<file path="src/rtl/fetch_unit.sv">
// Instruction-fetch stage: owns the PC, fetches over a req/ready handshake and holds the
// returned word for decode until the core retires it. Misaligned next PCs halt fetch.
module fetch_unit #(
    parameter int unsigned          XLEN     = 32,
    parameter logic [XLEN-1:0]      RESET_PC = '0
) (
    input  logic            clk,
    input  logic            reset_n,
    output logic            imem_req,
    output logic [XLEN-1:0] imem_addr,
    input  logic            imem_ready,
    input  logic [XLEN-1:0] imem_rdata,
    output logic [XLEN-1:0] instr,
    output logic            instr_valid,
    output logic [XLEN-1:0] pc,
    output logic [XLEN-1:0] pc_plus4,
    input  logic            retire,
    input  logic            PCSrc,
    input  logic            Jalr,
    input  logic [XLEN-1:0] PCTarget,
    input  logic [XLEN-1:0] ALUResult,
    output logic            fetch_fault
);

    localparam logic [1:0] IDLE  = 2'd0;
    localparam logic [1:0] FETCH = 2'd1;
    localparam logic [1:0] HOLD  = 2'd2;
    localparam logic [1:0] FAULT = 2'd3;

    localparam logic [XLEN-1:0] NOP = XLEN'(32'h0000_0013);

    logic [1:0]      state_q, state_d;
    logic [XLEN-1:0] pc_q, pc_d;
    logic [XLEN-1:0] instr_q, instr_d;
    logic [XLEN-1:0] next_pc;
    logic [XLEN-1:0] jalr_target;

    assign pc_plus4    = pc_q + XLEN'(4);
    assign jalr_target = ALUResult & ~XLEN'(1);

    // Jalr outranks PCSrc: a jalr also asserts PCSrc in the controller.
    assign next_pc = Jalr  ? jalr_target :
                     PCSrc ? PCTarget    :
                             pc_plus4;

    // NOTE: every variable written here gets a default first, so no path can infer a latch.
    always_comb begin
        state_d = state_q;
        pc_d    = pc_q;
        instr_d = instr_q;
        case (state_q)
            IDLE:  state_d = FETCH;
            FETCH: begin
                if (imem_ready) begin
                    instr_d = imem_rdata;
                    state_d = HOLD;
                end
            end
            HOLD: begin
                if (retire) begin
                    // The misaligned target is still loaded so a debugger can see it.
                    pc_d    = next_pc;
                    state_d = (next_pc[1:0] != 2'b00) ? FAULT : FETCH;
                end
            end
            FAULT:   state_d = FAULT;
            default: state_d = IDLE;
        endcase
    end

    // NOTE: sequential state uses non-blocking assignments so all flops update together.
    always_ff @(posedge clk) begin
        if (!reset_n) begin
            state_q <= IDLE;
            pc_q    <= RESET_PC;
            instr_q <= NOP;
        end else begin
            state_q <= state_d;
            pc_q    <= pc_d;
            instr_q <= instr_d;
        end
    end

    assign imem_req    = (state_q == FETCH);
    assign imem_addr   = pc_q;
    assign instr       = instr_q;
    assign instr_valid = (state_q == HOLD);
    assign pc          = pc_q;
    assign fetch_fault = (state_q == FAULT);

endmodule
</file>
<file path="config.mk">
export PLATFORM = asap7
export DESIGN_NAME = fetch_unit
export DESIGN_NICKNAME = d
export VERILOG_FILES = /design/src/rtl/fetch_unit.sv
export SDC_FILE = /design/constraint.sdc
export NUM_CORES = 1
export LEC_CHECK = 0
export BUFFER_PORTS_ARGS = -buffer_cell BUFx2_ASAP7_75t_R
export CORE_MARGIN = 1
export CORE_UTILIZATION = 40
export CORNER = TC
export CTS_CLUSTER_DIAMETER = 30
export CTS_CLUSTER_SIZE = 40
export DETAILED_ROUTE_END_ITERATION = 7
export GPL_TIMING_DRIVEN = 0
export PLACE_DENSITY_LB_ADDON = 0.05
export RECOVER_POWER = 50
export SLEW_MARGIN = 20
export SYNTH_ARGS = -nofsm -noshare
export SYNTH_HDL_FRONTEND = slang
export SYNTH_SLANG_ARGS = --single-unit
</file>
<file path="constraint.sdc">
# times in ps, capacitances in fF
create_clock -name clk -period 650 [get_ports clk]
set_input_delay 0 -clock clk [delete_from_list [all_inputs] [get_ports clk]]
set_output_delay 0 -clock clk [all_outputs]
set_load 5 [all_outputs]
</file>
<file path="asap7_excerpts/config.mk">
# From asap7/config.mk (excerpt)
# The design's config.mk overrides what is set with ?=.
export DONT_USE_CELLS          = *x1p*_ASAP7* *xp*_ASAP7*
export DONT_USE_CELLS          += SDF* ICG*
export IO_PLACER_H             ?= M4
export IO_PLACER_V             ?= M5
export MIN_ROUTING_LAYER       ?= M2
export MIN_CLK_ROUTING_LAYER   ?= M4
export MAX_ROUTING_LAYER       ?= M7
</file>
<file path="asap7_excerpts/tech.lef">
# From asap7/lef/asap7_tech_1x_201209.lef (excerpt)
LAYER M2
  TYPE ROUTING ;
  DIRECTION HORIZONTAL ;
  WIDTH 0.018 ;
  PITCH 0.045 0.036 ;
END M2
LAYER M3
  TYPE ROUTING ;
  DIRECTION VERTICAL ;
  PITCH 0.036 ;
  WIDTH 0.018 ;
END M3
LAYER M4
  TYPE ROUTING ;
  DIRECTION HORIZONTAL ;
  PITCH 0.048 ;
  WIDTH 0.024 ;
END M4
LAYER M5
  TYPE ROUTING ;
  DIRECTION VERTICAL ;
  PITCH 0.048 ;
  WIDTH 0.024 ;
END M5
LAYER M6
  TYPE ROUTING ;
  DIRECTION HORIZONTAL ;
  PITCH 0.064 ;
  WIDTH 0.032 ;
END M6
LAYER M7
  TYPE ROUTING ;
  DIRECTION VERTICAL ;
  PITCH 0.064 ;
  WIDTH 0.032 ;
  TYPE ROUTING ;
  DIRECTION VERTICAL ;
END M7
# From asap7/lef/asap7sc7p5t_28_R_1x_220121a.lef (excerpt)
SITE asap7sc7p5t
  CLASS CORE ;
  SIZE 0.054 BY 0.270 ;
END asap7sc7p5t
</file>
<file path="asap7_excerpts/setRC.tcl">
# From asap7/setRC.tcl (excerpt)
# Resistance in kohm and capacitance in fF, per um of wire. Final timing uses extracted values instead.
set_layer_rc -layer M2 -resistance 4.62311E-02 -capacitance 1.84542E-01
set_layer_rc -layer M3 -resistance 3.63251E-02 -capacitance 1.53955E-01
set_layer_rc -layer M4 -resistance 2.03083E-02 -capacitance 1.89434E-01
set_layer_rc -layer M5 -resistance 1.93005E-02 -capacitance 1.71593E-01
set_layer_rc -layer M6 -resistance 1.18619E-02 -capacitance 1.76146E-01
set_layer_rc -layer M7 -resistance 1.25311E-02 -capacitance 1.47030E-01
set_wire_rc -signal -resistance 3.23151E-02 -capacitance 1.73323E-01
set_wire_rc -clock -resistance 5.13971E-02 -capacitance 1.44549E-01
</file>
<file path="asap7_excerpts/cells.lib">
/* Excerpt of the cell library that the flow read, with its values unchanged. It holds, for a
   selection of cell families, the type with the most total area after synthesis of the first run.
   Some cells of the worst setup path after synthesis of the first run are included. Delay tables
   are given for some arcs of that path, cut to the rows and columns near its slews and loads. Where
   several tables fit an arc's edges, the slowest sets its delay; tables that set no delay on this
   path are left out. The other tables are samples, cut to their first index points. Units and
   nominal conditions, the same in each file, are given once. Other cells, attributes and tables are
   omitted. */
/* asap7/lib/NLDM/asap7sc7p5t_INVBUF_RVT_TT_nldm_220122.lib.gz */
library (asap7sc7p5t_INVBUF_RVT_TT_nldm_211120) {
  delay_model : table_lookup;
  capacitive_load_unit (1,ff);
  leakage_power_unit : "1pW";
  time_unit : "1ps";
  voltage_unit : "1V";
  nom_temperature : 25;
  nom_voltage : 0.7;
  operating_conditions (PVT_0P7V_25C) {
    process : 1;
    temperature : 25;
    voltage : 0.7;
  }
  lu_table_template (delay_template_7x7_x1) {
    variable_1 : input_net_transition;
    variable_2 : total_output_net_capacitance;
  }
  cell (BUFx2_ASAP7_75t_R) {
    area : 0.0729;
    leakage_power () {
      value : 136.426;
    }
    pin (Y) {
      direction : output;
      function : "A";
    }
    pin (A) {
      direction : input;
      capacitance : 0.534279;
    }
  }
  cell (BUFx6f_ASAP7_75t_R) {
    area : 0.1458;
    pin (Y) {
      direction : output;
      function : "A";
      timing () {
        related_pin : "A";
        timing_sense : positive_unate;
        timing_type : combinational;
        cell_fall (delay_template_7x7_x1) {
          index_1 ("10, 20, 40");
          index_2 ("5.76, 11.52, 23.04");
          values ( \
            "19.9362, 23.7036, 30.4251", \
            "23.4789, 27.2467, 33.9522", \
            "29.6023, 33.501, 40.2615" \
          );
        }
      }
    }
    pin (A) {
      direction : input;
      capacitance : 1.20287;
    }
  }
  cell (INVx1_ASAP7_75t_R) {
    area : 0.04374;
    leakage_power () {
      value : 51.1588;
    }
    pin (Y) {
      direction : output;
      function : "!A";
    }
    pin (A) {
      direction : input;
      capacitance : 0.619928;
    }
  }
}
/* asap7/lib/NLDM/asap7sc7p5t_OA_RVT_TT_nldm_211120.lib.gz */
library (asap7sc7p5t_OA_RVT_TT_nldm_211120) {
  lu_table_template (delay_template_7x7_x1) {
    variable_1 : input_net_transition;
    variable_2 : total_output_net_capacitance;
  }
  cell (OA211x2_ASAP7_75t_R) {
    area : 0.11664;
    leakage_power () {
      value : 158.446;
    }
    pin (Y) {
      direction : output;
      function : "(A1 * B * C) + (A2 * B * C)";
      timing () {
        related_pin : "B";
        timing_sense : positive_unate;
        timing_type : combinational;
        when : "(A1 * A2 * C)";
        cell_fall (delay_template_7x7_x1) {
          index_1 ("20, 40, 80");
          index_2 ("1.44, 2.88, 5.76");
          values ( \
            "40.1358, 44.159, 50.5925", \
            "47.7278, 51.6978, 58.1822", \
            "61.6576, 65.7377, 72.195" \
          );
        }
      }
    }
    pin (A1) {
      direction : input;
      capacitance : 0.488092;
    }
    pin (A2) {
      direction : input;
      capacitance : 0.516908;
    }
    pin (B) {
      direction : input;
      capacitance : 0.393812;
    }
    pin (C) {
      direction : input;
      capacitance : 0.404454;
    }
  }
}
/* asap7/lib/NLDM/asap7sc7p5t_SEQ_RVT_TT_nldm_220123.lib */
library (asap7sc7p5t_SEQ_RVT_TT_nldm_220123) {
  lu_table_template (delay_template_7x7) {
    variable_1 : input_net_transition;
    variable_2 : total_output_net_capacitance;
  }
  power_lut_template (passive_power_template_7x1) {
    variable_1 : input_transition_time;
  }
  cell (DFFHQNx1_ASAP7_75t_R) {
    area : 0.2916;
    leakage_power () {
      value : 229.737;
    }
    pin (QN) {
      direction : output;
      function : "IQN";
      timing () {
        related_pin : "CLK";
        timing_sense : non_unate;
        timing_type : rising_edge;
        cell_fall (delay_template_7x7) {
          index_1 ("5, 10, 20");
          index_2 ("5.76, 11.52");
          values ( \
            "71.3712, 92.0028", \
            "73.1098, 93.7363", \
            "76.3841, 97.0178" \
          );
        }
      }
    }
    pin (CLK) {
      direction : input;
      capacitance : 0.474736;
      internal_power () {
        when : "(!D * !QN)";
        fall_power (passive_power_template_7x1) {
          index_1 ("5, 10");
          values ( \
            "0.573837, 0.570405" \
          );
        }
      }
    }
    pin (D) {
      direction : input;
      capacitance : 0.558822;
    }
    ff (IQN,IQNN) {
      clocked_on : "CLK";
      next_state : "!D";
    }
  }
}
/* asap7/lib/NLDM/asap7sc7p5t_SIMPLE_RVT_TT_nldm_211120.lib.gz */
library (asap7sc7p5t_SIMPLE_RVT_TT_nldm_211120) {
  lu_table_template (delay_template_7x7_x1) {
    variable_1 : input_net_transition;
    variable_2 : total_output_net_capacitance;
  }
  cell (NAND2x1_ASAP7_75t_R) {
    area : 0.08748;
    leakage_power () {
      value : 91.2355;
    }
    pin (Y) {
      direction : output;
      function : "(!A) + (!B)";
    }
    pin (A) {
      direction : input;
      capacitance : 0.990183;
    }
    pin (B) {
      direction : input;
      capacitance : 0.990331;
    }
  }
  cell (OR4x1_ASAP7_75t_R) {
    area : 0.10206;
    pin (Y) {
      direction : output;
      function : "(A) + (B) + (C) + (D)";
      timing () {
        related_pin : "C";
        timing_sense : positive_unate;
        timing_type : combinational;
        cell_fall (delay_template_7x7_x1) {
          index_1 ("5, 10, 20");
          index_2 ("0.72, 1.44, 2.88");
          values ( \
            "35.9731, 40.037, 46.6531", \
            "37.0221, 41.0928, 47.6996", \
            "39.0437, 43.1296, 49.7185" \
          );
        }
      }
    }
    pin (A) {
      direction : input;
      capacitance : 0.596175;
    }
    pin (B) {
      direction : input;
      capacitance : 0.551855;
    }
    pin (C) {
      direction : input;
      capacitance : 0.547777;
    }
    pin (D) {
      direction : input;
      capacitance : 0.567232;
    }
  }
}
</file>
---- Word level (Yosys, flattened, before mapping) ----
Cells that the tools add are included.
operators by class
  equality and inequality tests ........... 5
  add/subtract/negate cells ............... 1
  multiplexer cells ....................... 6
  reduce and logical (&&, ||, !) cells .... 5
operator list
  operator                                                count
  two-way mux 32 bit                                      2
  adder 32 x 3 -> 32 bit (second input constant)          1
  case mux 2 bit (4 select lines)                         1
  two-way mux 2 bit                                       3
  AND reduction 2 bit                                     3
  equality test 2 bit (second input constant)             2
  inequality test 2 x 1 -> 1 bit (second input constant)  2
  equality test 2 x 1 -> 1 bit (second input constant)    1
  logical NOT 2 bit                                       1
  nonzero test 2 bit                                      1
word-level totals
  output and inout port bits .............. 131
  register bits ........................... 66
  logic and storage cells ................. 20
  input bits .............................. 102

---- Logic depth before layout (Yosys ltp) ----
Gate-level depths: netlist of the first run.
  word-level depth ........................ 7
  gate-level depth with buffers ........... 7
  gate-level depth less buffers ........... 5

---- Worst setup path after synthesis of the first run ----
OpenSTA, ideal clock, no wires.
  kind .................................... register to register
  start ................................... reg pc_q[2] (netlist: imem_addr[2])
  end ..................................... reg pc_q[22] (netlist: imem_addr[22])
  clock period less this slack ............ 341.4 ps
  path slack .............................. 308.6 ps
  arrival ................................. 335.7 ps
  data required time ...................... 644.3 ps
  path buffers ............................ 2
  setup time .............................. 5.7 ps
  stages on the path, launching flop included .. 8
  path through ............................ DFFHQNx1 > OR5x1 > BUFx6f > OR4x1 > BUFx6f > OR4x1 > OA211x2 > OA21x2
between the ends
  word-level cells in the longest chain between the ends .. 3
RTL lines
  item                      line  RTL
  start: declaration        33    logic [XLEN-1:0] pc_q, pc_d;
  start signal: assignment  79    pc_q <= pc_d;
  adder 32 x 3 -> 32 bit    38    assign pc_plus4 = pc_q + XLEN'(4);
  two-way mux 32 bit        43    PCSrc ? PCTarget :
  two-way mux 32 bit        42    assign next_pc = Jalr ? jalr_target :
No other way between the ends.
A chain may end at the register's enable or synchronous reset.

---- Final worst setup path of the first run ----
  start ................................... reg pc_q[2] (netlist: imem_addr[2])
  end ..................................... out pc_plus4[26]
between the ends
  word-level cells in the longest chain between the ends .. 1
RTL lines
  item                    line  RTL
  adder 32 x 3 -> 32 bit  38
  end: declaration        16    output logic [XLEN-1:0] pc_plus4,
No other way between the ends.

---- Cells and area after synthesis of the first run, for the excerpt's cell types ----
instances and area
  library cell                   count  area of all instances (µm²)
  DFFHQNx1                       66     19.246
  OA211x2                        51     5.949
  BUFx2                          66     4.811
  NAND2x1                        40     3.499
  INVx1                          75     3.280
  OR4x1                          20     2.041
  BUFx6f                         2      0.292
  types not in the excerpt (23)  210    22.599
  total                          530    61.717

---- Cell delays on the worst setup path before layout of the first run ----
OpenSTA, ideal clock, no wires.
launch
  kind .................................... register to register
  clock arrival at the launching flip-flop .. 0.0 ps
arc by arc
  library cell  pins       transitions   input transition (ps)  load (fF)  cell delay (ps)  arrival at the output (ps)
  DFFHQNx1      CLK to QN  rise to fall  0.0                    9.31       82.4             82.4
  OR5x1         A to Y     fall to fall  75.2                   1.20       56.1             138.4
  BUFx6f        A to Y     fall to fall  20.8                   6.63       24.3             162.7
  OR4x1         C to Y     fall to fall  12.4                   1.20       40.2             203.0
  BUFx6f        A to Y     fall to fall  17.6                   6.45       23.1             226.0
  OR4x1         C to Y     fall to fall  12.1                   2.45       46.1             272.2
  OA211x2       B to Y     fall to fall  25.9                   0.55       39.9             312.1
  OA21x2        A1 to Y    fall to fall  12.5                   0.56       23.6             335.7
at the end point
  arrival ................................. 335.7 ps
  data required time ...................... 644.3 ps
  path slack .............................. 308.6 ps

==> run_results.csv, run 1 <==
group,metric,value,unit
yosys,ys_types,30,
route,ant_nets,0,
min_path,min_path_type,"primary input to register",
floorplan,die_w,14.4,µm
status,status,"finished clean",
critical_path,cpPeakStageDelay,77,ps
grt,grt_max_degree,13,
floorplan,ios,233,
grt,busiest_layer,"M2",
power,p_total,344,µW
yosys,syn_area,61.7,µm²
critical_path,arrival,399,ps
grt,use_m2,25.5,%
clock_network,post-cts-setup-buffers,0,
timing,fin_crit,399,ps
floorplan,coreArea,150,µm²
grt,grt_pass1_vias,6546,
cells_and_area,n_antenna_cell,0,
cells_and_area,final_cell_mix,"468 x BUFx2, 75 x INVx1, 66 x DFFHQNx1",
floorplan,initial_utilization,41.1,%
timing,finalSetupViolCount,0,
clock_network,cts_buffer_depth,2,
placed_design,dpl.hpwl,1500,µm
timing,hold_ws,2.59,ps
yosys,ys_seq_area_share,31.2,%
critical_path,crit_path_frequent_cell,"OR3x1",
clock_network,clock-sinks,66,
cells_and_area,area.growth.synth_to_final,54.9,%
yosys,synth_warnings,1,
floorplan,die_area,208,µm²
clock_network,htree_levels,3,
clock_network,cts_made_buffers,9,
timing,skew,4.08,ps
clock_network,cts.clk_slew.worst_paths,23,ps
critical_path,critPathLaunchType,"register",
critical_path,crit_fanout,10,
yosys,synth_cells,530,
critical_path,crit_slowest_cell,"DFFHQNx1",
critical_path,crit_type,"register to output port",
route,drc,0,
timing,tns,0,ps
timing,rsz0062_at_grt,"no",
timing,final-max-slew-violation-count,0,
placed_design,routabilityCongestion,0.580,
cells_and_area,final_common_cell,"BUFx2",
clock_network,cts_root_buffer,"BUFx4",
clock_network,clk_latency,63,ps
yosys,synth_nets,632,
yosys,ys_ff_latch,66,
power,ir_worst_vdd,0.00125,V
route,drtIter0Drc,122,
timing,hold_viol,0,
grt,overflow,0,
critical_path,cp.required,650,ps
grt,grt_pass1_wl,3190,µm
grt,grt_use_m3,23.5,%
grt,track_usage,12.0,%
route,postRouteWirelength,2080,µm
critical_path,crit_path_end_kind,"output port",
power,p_leak,99.6,nW
job,maxCapViolCount,0,
floorplan,core.rowCount,45,
route,firstDrtPassIters,4,
cells_and_area,finalNetCount,1044,
floorplan,die_h,14.4,µm
power,powerDensity,3590,mW/mm²
timing,fin_crit_sh,61.4,%
placed_design,port_buffers,230,
yosys,avgSynthCellArea,0.116,µm²
cells_and_area,drive_above_1_share,66.8,%
critical_path,cp_cell_sequence,"OR5x1 -> BUFx6f -> OR3x1 -> BUFx3 -> OR3x1 -> AND2x2 -> BUFx2",
timing,timing.max_slew.rel_slack,73.3,%
grt,use_m4,4.85,%
route,vias,6741,
timing,tightest_slew,85.5,ps
clock_network,cts_tree,"built",
route,wl_per_cell,2.01,µm
route,viasPerCell,6.50,
timing,fmax,2.50,GHz
==> cell type report <==
type / count / area, µm²
flip-flops and latches: 66 / 19.2
fillers: 879 / 54.7
clock inverters: 4 / 0.350
plain buffers: 71 / 5.35
clock buffers: 12 / 1.68
inverters: 75 / 3.28
multi-input cells: 318 / 33.8
repair buffers: 401 / 29.2
well taps: 90 / 2.62
==> report_power, final <==
part	leakage [nW]	switching (mW)	total (mW)	internal, mW
clock network	2.64	0.0486	0.101	0.0525
logic	82.3	0.0535	0.107	0.0531
registers	14.7	0.00641	0.136	0.129
==> metrics by stage <==
stage               cell area [µm²]  utilization (%)  setup slack (ps)  cells
CTS                            95.2             63.4               250   1032
detailed placement             81.1             54.0               307    850
finish                         95.6             63.6               251   1037
global placement               81.1             54.0               307    850
global route                   95.6             63.6               238   1037
floorplan                      61.7                -               309    530
==> state kept, by name (all words and copies together) (netlist names) <==
signal / count
state_q: 2
instr: 32
imem_addr: 32
==> routing by layer <==
metal | routed length, µm | vias to the layer above
M1 | - | 2621
M3 | 966 | 556
M6 | 0 | 0
M4 | 265 | 141
M5 | 114 | 0
M7 | 0 | -
M2 | 738 | 3423
==> Yosys cell counts, drive strengths merged <==
cell type / number / share of area, %
AND2: 17 / 2.4
AND3: 12 / 1.7
AND4: 1 / 0.17
AO21: 31 / 4.4
AO221: 13 / 3.1
AO222: 1 / 0.28
AO31: 1 / 0.38
AO32: 2 / 0.38
AOI21: 4 / 0.76
AOI211: 4 / 1.1
AOI22: 2 / 0.47
AOI221: 1 / 0.33
BUF: 71 / 8.7
DFFHQN: 66 / 31
INV: 75 / 5.3
NAND2: 40 / 5.7
NOR2: 6 / 0.85
NOR3: 4 / 1.0
OA21: 44 / 7.3
OA211: 51 / 9.6
OAI21: 9 / 1.7
OR2: 13 / 1.8
OR3: 21 / 3.0
OR4: 23 / 3.9
OR5: 3 / 0.57
XNOR2: 14 / 3.6
XOR2: 1 / 0.26
==> cell families (layout without fill, tap and decap cells) <==
logic type | after synthesis | in the layout | synth area share (%)
xor gates and xnor gates | 15 | 15 | 3.90
AOI/OAI and AO/OA | 163 | 163 | 29.8
DFF | 66 | 66 | 31.2
buffers and inverters | 146 | 563 | 14.0
and+or+nand+nor | 140 | 140 | 21.1
==> worst max-delay path, delay by kind of cell (launching register included) <==
family        cells  cell delay [ps]
simple gates      4              161
buf+inv           3               92
flops             1               77
==> what timing repair did <==
action	CTS	global route
endpoints found under the hold margin	61	5
hold buffers	166	5
resized for setup	0	0
==> worst paths after layout <==
kind / from / slack, ps / cells after the start / to
worst max-delay path: imem_addr[2] / 251 / 7 / pc_plus4[26]
worst min-delay path: imem_rdata[19] / 3 / 4 / instr[19]
worst max register to register: imem_addr[2] / 288 / 8 / imem_addr[20]
worst min register to register: imem_addr[31] / 66 / 2 / imem_addr[31]
Note: power is estimated with default switching activity, not from simulation.
==> run 2, diff against run 1 <==
--- a/config.mk
+++ b/config.mk
@@ -5,6 +5,7 @@
 export SDC_FILE = /design/constraint.sdc
 export NUM_CORES = 1
 export LEC_CHECK = 0
+export ABC_AREA = 1
 export BUFFER_PORTS_ARGS = -buffer_cell BUFx2_ASAP7_75t_R
 export CORE_MARGIN = 1
 export CORE_UTILIZATION = 40
==> constraint.sdc (replaced) <==
# times in ps, capacitances in fF
create_clock -name clk -period 410 [get_ports clk]
set_input_delay 0 -clock clk [delete_from_list [all_inputs] [get_ports clk]]
set_output_delay 0 -clock clk [all_outputs]
set_load 5 [all_outputs]
==> run 2 against run 1 <==
Design area up 10%. Die area up 6.9%. Synthesized cell count increased by 9.4%. Critical path depth unchanged. Sequential share of layout area down 1.9 points. Flip-flop and latch count stayed put. First-iteration DRC count fell by 20%. Clock-buffer cell count grew 1. Combinational power increased by 110%. Power is 79% higher. Register-to-register slack worse by 170 ps. Critical endpoint is now pc_plus4[20].
==> run_results.csv, run 2 <==
group,metric,value,unit
status,status,"finished clean",
route,postRouteWirelength,2070,µm
route,wl_per_cell,1.79,µm
power,switchingPower,205,µW
yosys,avgSynthCellArea,0.115,µm²
timing,timing.max_slew.rel_slack,79.4,%
placed_design,routabilityCongestion,0.575,
floorplan,die_w,14.9,µm
route,vias,6956,
timing,hold_viol,0,
critical_path,crit_slowest_cell,"DFFHQNx1",
yosys,synth_area_leaders,"DFFHQNx1 29%, OA21x2 17%, AOI21x1 9.6%, NOR2x1 6.4%, BUFx2 6.3%",
power,power_frac_comb,36.5,%
critical_path,cp_top_family,"simple AND/OR/NAND/NOR gates",
clock_network,cts_tree,"built",
yosys,synth.top_cell.area_share,28.9,%
critical_path,cp.required,410,ps
power,intPower,411,µW
route,drtIter0Drc,97,
critical_path,critPathLaunchType,"register",
yosys,synth_cells,580,
clock_network,cts_made_buffers,9,
yosys,synth.most_common_cell,"OA21x2",
clock_network,htree_levels,3,
power,clkPwrFrac,27.8,%
yosys,async_flop_share,0,%
cells_and_area,final_cell_mix,"523 x BUFx2, 114 x OA21x2, 80 x INVx1",
power,p_sw_share,33.3,%
yosys,syn_area,66.7,µm²
cells_and_area,stdcell_area,105,µm²
cells_and_area,fill_cells,991,
clock_network,clock-sinks,66,
clock_network,cts_root_buffer,"BUFx4",
grt,track_usage,11.0,%
yosys,synth_nets,682,
placed_design,dpl.hpwl,1560,µm
floorplan,die_h,14.9,µm
grt,grt_pass1_wl,3160,µm
placed_design,pre_cts_slack,132,ps
critical_path,crit_fanout,5,
grt,busiest_layer,"M2",
placed_design,port_buffers,230,
timing,fin_crit_sh,81.8,%
power,seq_power_share,35.8,%
grt,grt_pass1_vias,6818,
floorplan,core.rowCount,47,
cells_and_area,drive_above_1_share,67.1,%
timing,skew,3.98,ps
grt,use_m2,23.3,%
critical_path,crit_type,"register to output port",
yosys,synth_ff_type,"DFFHQNx1",
timing,rsz0062_at_grt,"no",
yosys,ys_ff_latch,66,
cells_and_area,finalNetCount,1158,
clock_network,clk_latency,64,ps
yosys,synth_common_cells,"114 x OA21x2, 79 x INVx1, 66 x DFFHQNx1",
critical_path,arrival,336,ps
grt,overflow,0,
critical_path,cpPeakStageDelay,78,ps
timing,setup_ws,74.4,ps
power,p_leak,106,nW
job,maxCapViolCount,0,
power,ir_worst_vdd,0.00202,V
clock_network,cts.clk_slew.worst_paths,25,ps
cells_and_area,final_common_cell,"BUFx2",
grt,use_m4,4.14,%
route,viasPerCell,6.02,
power,powerDensity,5850,mW/mm²
grt,grt_max_degree,13,
timing,tightest_slew,66.0,ps
power,p_total,617,µW
yosys,synth.largest_area_cell,"DFFHQNx1",
cells_and_area,n_antenna_cell,0,
yosys,ys_seq_area_share,28.9,%
timing,hold_ws,5.76,ps
floorplan,die_area,222,µm²
timing,final-max-slew-violation-count,0,
clock_network,cts-resized-gates,0,
placed_design,place_area,86.2,µm²
clock_network,post-cts-setup-buffers,0,
critical_path,crit_path_end_kind,"output port",
timing,fin_crit,336,ps
floorplan,coreArea,163,µm²
floorplan,ios,233,
critical_path,cp_cell_sequence,"NOR2x2 -> NAND2x2 -> NOR2x2 -> NAND2x2 -> NOR2x1 -> XOR2x2 -> BUFx2",
cells_and_area,area.growth.synth_to_final,58.2,%
route,firstDrtPassIters,2,
timing,fmax,2.98,GHz
critical_path,path_buf_inv,1,
clock_network,cts_buffer_depth,2,
floorplan,initial_utilization,40.9,%
route,drc,0,
grt,grt_use_m3,21.6,%
yosys,ys_types,26,
yosys,synth_warnings,1,
timing,finalSetupViolCount,0,
min_path,min_path_type,"primary input to register",
route,ant_nets,0,
timing,tns,0,ps
run 2: layer usage:
metal,vias up,wire length (µm)
M5,0,110
M6,0,0
M1,2798,-
M4,127,191
M3,408,966
M7,-,0
M2,3623,798
run 2: area by class of cell:
cell class / count / area [µm²] / area share (%)
Tap cell: 94 / 2.74 / 2.60
Sequential cell: 66 / 19.2 / 18.2
Timing Repair Buffer: 465 / 33.9 / 32.1
Clock inverter: 3 / 0.292 / 0.276
Clock buffer: 13 / 1.88 / 1.78
Multi-Input combinational cell: 368 / 39.0 / 36.9
Buffer: 65 / 4.91 / 4.66
Inverter: 81 / 3.56 / 3.37
run 2: kinds of logic after synthesis:
kind of cell | synth area share [%]
AO/OA/AOI/OAI | 37.1
flip-flops | 28.9
XOR/XNOR | 4.81
AND/OR/NAND/NOR | 16.5
buffers and inverters | 12.7
run 2: path summary, 6_finish.rpt:
path	startpoint	endpoint	slack (ps)	depth (start not counted)
max	imem_addr[2]	pc_plus4[20]	74	7
min	PCTarget[31]	imem_addr[31]	6	6
max reg2reg	imem_addr[2]	imem_addr[21]	113	9
min reg2reg	instr[0]	instr[0]	66	2
run 2: worst min-delay path, stage by stage:
cell and delay, ps:
BUFx2 15, BUFx2 17, OA21x2 23, OAI21x1 7
AOI21x1 8, BUFx2 17
run 2: power by group through the flow:
stage / registers, mW / clock network (mW) / logic, mW
finish: 0.221 / 0.171 / 0.225
global route: 0.222 / 0.180 / 0.233
CTS: 0.221 / 0.173 / 0.216
detailed placement: 0.229 / 0 / 0.185
global placement: 0.229 / 0 / 0.184
floorplan: 0.228 / 0 / 0.130
run 2: what timing repair did:
item                                   in CTS  in global routing
hold buffers                              187                 48
endpoints found under the hold margin      66                 31
setup endpoints to repair                   0                  0
run 2: per-stage QoR:
stage	std cells	utilization (%)
2_1_floorplan	580	-
3_3_place_gp	904	52.9
3_5_place_dp	904	52.9
4_1_cts	1107	62.5
5_1_grt	1155	64.7
6_report	1155	64.7
==> run 3, diff against run 2 <==
==> constraint.sdc (replaced) <==
# times in ps, capacitances in fF
create_clock -name clk -period 300 [get_ports clk]
set_input_delay 0 -clock clk [delete_from_list [all_inputs] [get_ports clk]]
set_output_delay 0 -clock clk [all_outputs]
set_load 5 [all_outputs]
==> run 3 against run 2 <==
The run now ends with setup timing unresolved. Register-to-register slack worse by 110 ps. Non-clock buffer count increased by 53. Flip-flop and latch count unchanged. Clock-buffer cell count unchanged. Clock skew is 0.076 ps lower.
==> run_results.csv, run 3 (synthesis results as in run 2) <==
group,metric,value,unit
cells_and_area,drive_above_1_share,69.5,%
route,wl_per_cell,1.78,µm
critical_path,arrival,304,ps
route,ant_nets,0,
timing,fin_crit,304,ps
cells_and_area,n_antenna_cell,0,
clock_network,cts_root_buffer,"BUFx4",
grt,use_m2,23.8,%
placed_design,port_buffers,230,
floorplan,core.rowCount,47,
critical_path,cp.required,300,ps
cells_and_area,finalNetCount,1211,
timing,fmax,3.29,GHz
grt,track_usage,11.3,%
grt,grt_max_degree,13,
power,powerDensity,7680,mW/mm²
power,p_sw_share,33.1,%
placed_design,dpl.hpwl,1560,µm
critical_path,path_buf_inv,1,
grt,overflow,0,
power,seq_power_share,34.8,%
clock_network,cts.clk_slew.worst_paths,24,ps
route,vias,7251,
grt,grt_pass1_wl,3270,µm
critical_path,crit_type,"register to output port",
floorplan,die_area,222,µm²
critical_path,cp_cell_sequence,"NOR2x1 -> NAND2x1 -> NOR2x2 -> NAND2x2 -> NOR2x1 -> XOR2x2 -> BUFx6f",
clock_network,cts_buffer_depth,2,
clock_network,htree_levels,3,
power,clkPwrFrac,27.3,%
route,postRouteWirelength,2150,µm
grt,use_m4,4.14,%
timing,finalSetupViolCount,6,
placed_design,pre_cts_slack,21.6,ps
critical_path,crit_path_frequent_cell,"NOR2x1",
timing,tightest_slew,67.6,ps
cells_and_area,final_common_cell,"BUFx2",
timing,timing.max_slew.rel_slack,78.9,%
timing,final-max-slew-violation-count,0,
floorplan,die_h,14.9,µm
power,p_leak,122,nW
floorplan,coreArea,163,µm²
floorplan,initial_utilization,40.9,%
cells_and_area,fill_cells,957,
timing,setup_ws,-4.21,ps
power,switchingPower,285,µW
power,intPower,576,µW
power,power_frac_comb,38.0,%
grt,grt_pass1_vias,7063,
clock_network,cts_made_buffers,9,
grt,busiest_layer,"M2",
timing,tns,-12.4,ps
route,firstDrtPassIters,2,
critical_path,cp_top_family,"simple AND/OR/NAND/NOR gates",
clock_network,clock-sinks,66,
power,p_total,861,µW
floorplan,die_w,14.9,µm
critical_path,crit_path_end_kind,"output port",
route,drc,0,
timing,skew,3.91,ps
status,status,"finished, violations left",
status,violations,"setup timing",
floorplan,ios,233,
critical_path,crit_slowest_cell,"DFFHQNx2",
timing,rsz0062_at_grt,"yes",
grt,grt_use_m3,22.6,%
critical_path,crit_fanout,5,
min_path,min_path_type,"primary input to register",
timing,hold_ws,4.28,ps
power,ir_worst_vdd,0.00285,V
clock_network,clk_latency,64,ps
cells_and_area,final_cell_mix,"501 x BUFx2, 114 x OA21x2, 78 x INVx1",
job,maxCapViolCount,0,
critical_path,critPathLaunchType,"register",
placed_design,routabilityCongestion,0.575,
route,drtIter0Drc,106,
timing,fin_crit_sh,101,%
cells_and_area,area.growth.synth_to_final,68.0,%
route,viasPerCell,6.00,
clock_network,cts_tree,"built",
critical_path,cpPeakStageDelay,72,ps
timing,hold_viol,0,
## run 3: cell types whose count changed in the layout (fill, tap and decap cells not counted), sizes merged
| cell | delta |
|---|---|
| BUF | +53 |
## run 3: final cells by class
cell class	count	area [µm²]	share of cell area, %
Timing Repair Buffer	518	39.8	35.5
Clock buffer	13	1.88	1.68
Tap cell	94	2.74	2.45
Inverter	81	3.59	3.20
Clock inverter	3	0.292	0.260
Multi-Input combinational cell	368	39.6	35.3
Sequential cell	66	19.3	17.2
Buffer	65	4.91	4.38
## run 3: layer usage
layer	routed length [µm]	share of wire (%)
M7	0	0
M6	0	0
M5	105	4.9
M4	205	9.5
M3	1020	48
M2	811	38
## run 3: worst register-to-register path: cells and delay by family, from the launching register on
kind                   cells  stage delay (ps)
buffers and inverters      6              162
AO/OA/AOI/OAI              2               33
flip-flops                 1               67
AND/OR/NAND/NOR            1               29
## run 3: power groups by stage
stage / Clock, mW / Sequential [mW] / Combinational [mW]
global placement: 0 / 0.313 / 0.251
finish: 0.235 / 0.299 / 0.327
detailed placement: 0 / 0.313 / 0.252
CTS: 0.236 / 0.299 / 0.310
global route: 0.246 / 0.300 / 0.338
floorplan: 0 / 0.311 / 0.178
## run 3: metrics by stage
stage          area, µm²  util (%)  cells
6_report             112      68.7   1208
5_1_grt              112      68.7   1208
4_1_cts              107      65.6   1150
3_5_place_dp        86.2      52.9    904
3_3_place_gp        86.2      52.9    904
2_1_floorplan       66.7         -    580
## run 3: repair_timing
item / CTS / global route
setup buffers: 37 / 16
hold endpoints to repair: 66 / 29
gates resized for setup: 44 / 21
hold buffers: 193 / 42
setup endpoints to repair: 21 / 25
pin swaps: 24 / 22
## run 3: path summary, 6_finish.rpt
path                      from             to  slack (ps)  cells after the start
setup / recovery  imem_addr[6]   pc_plus4[21]          -4                      7
hold / removal     PCTarget[6]   imem_addr[6]           4                      6
setup reg to reg    state_q[1]  imem_addr[27]           6                      9
hold reg to reg       instr[0]       instr[0]          66                      2
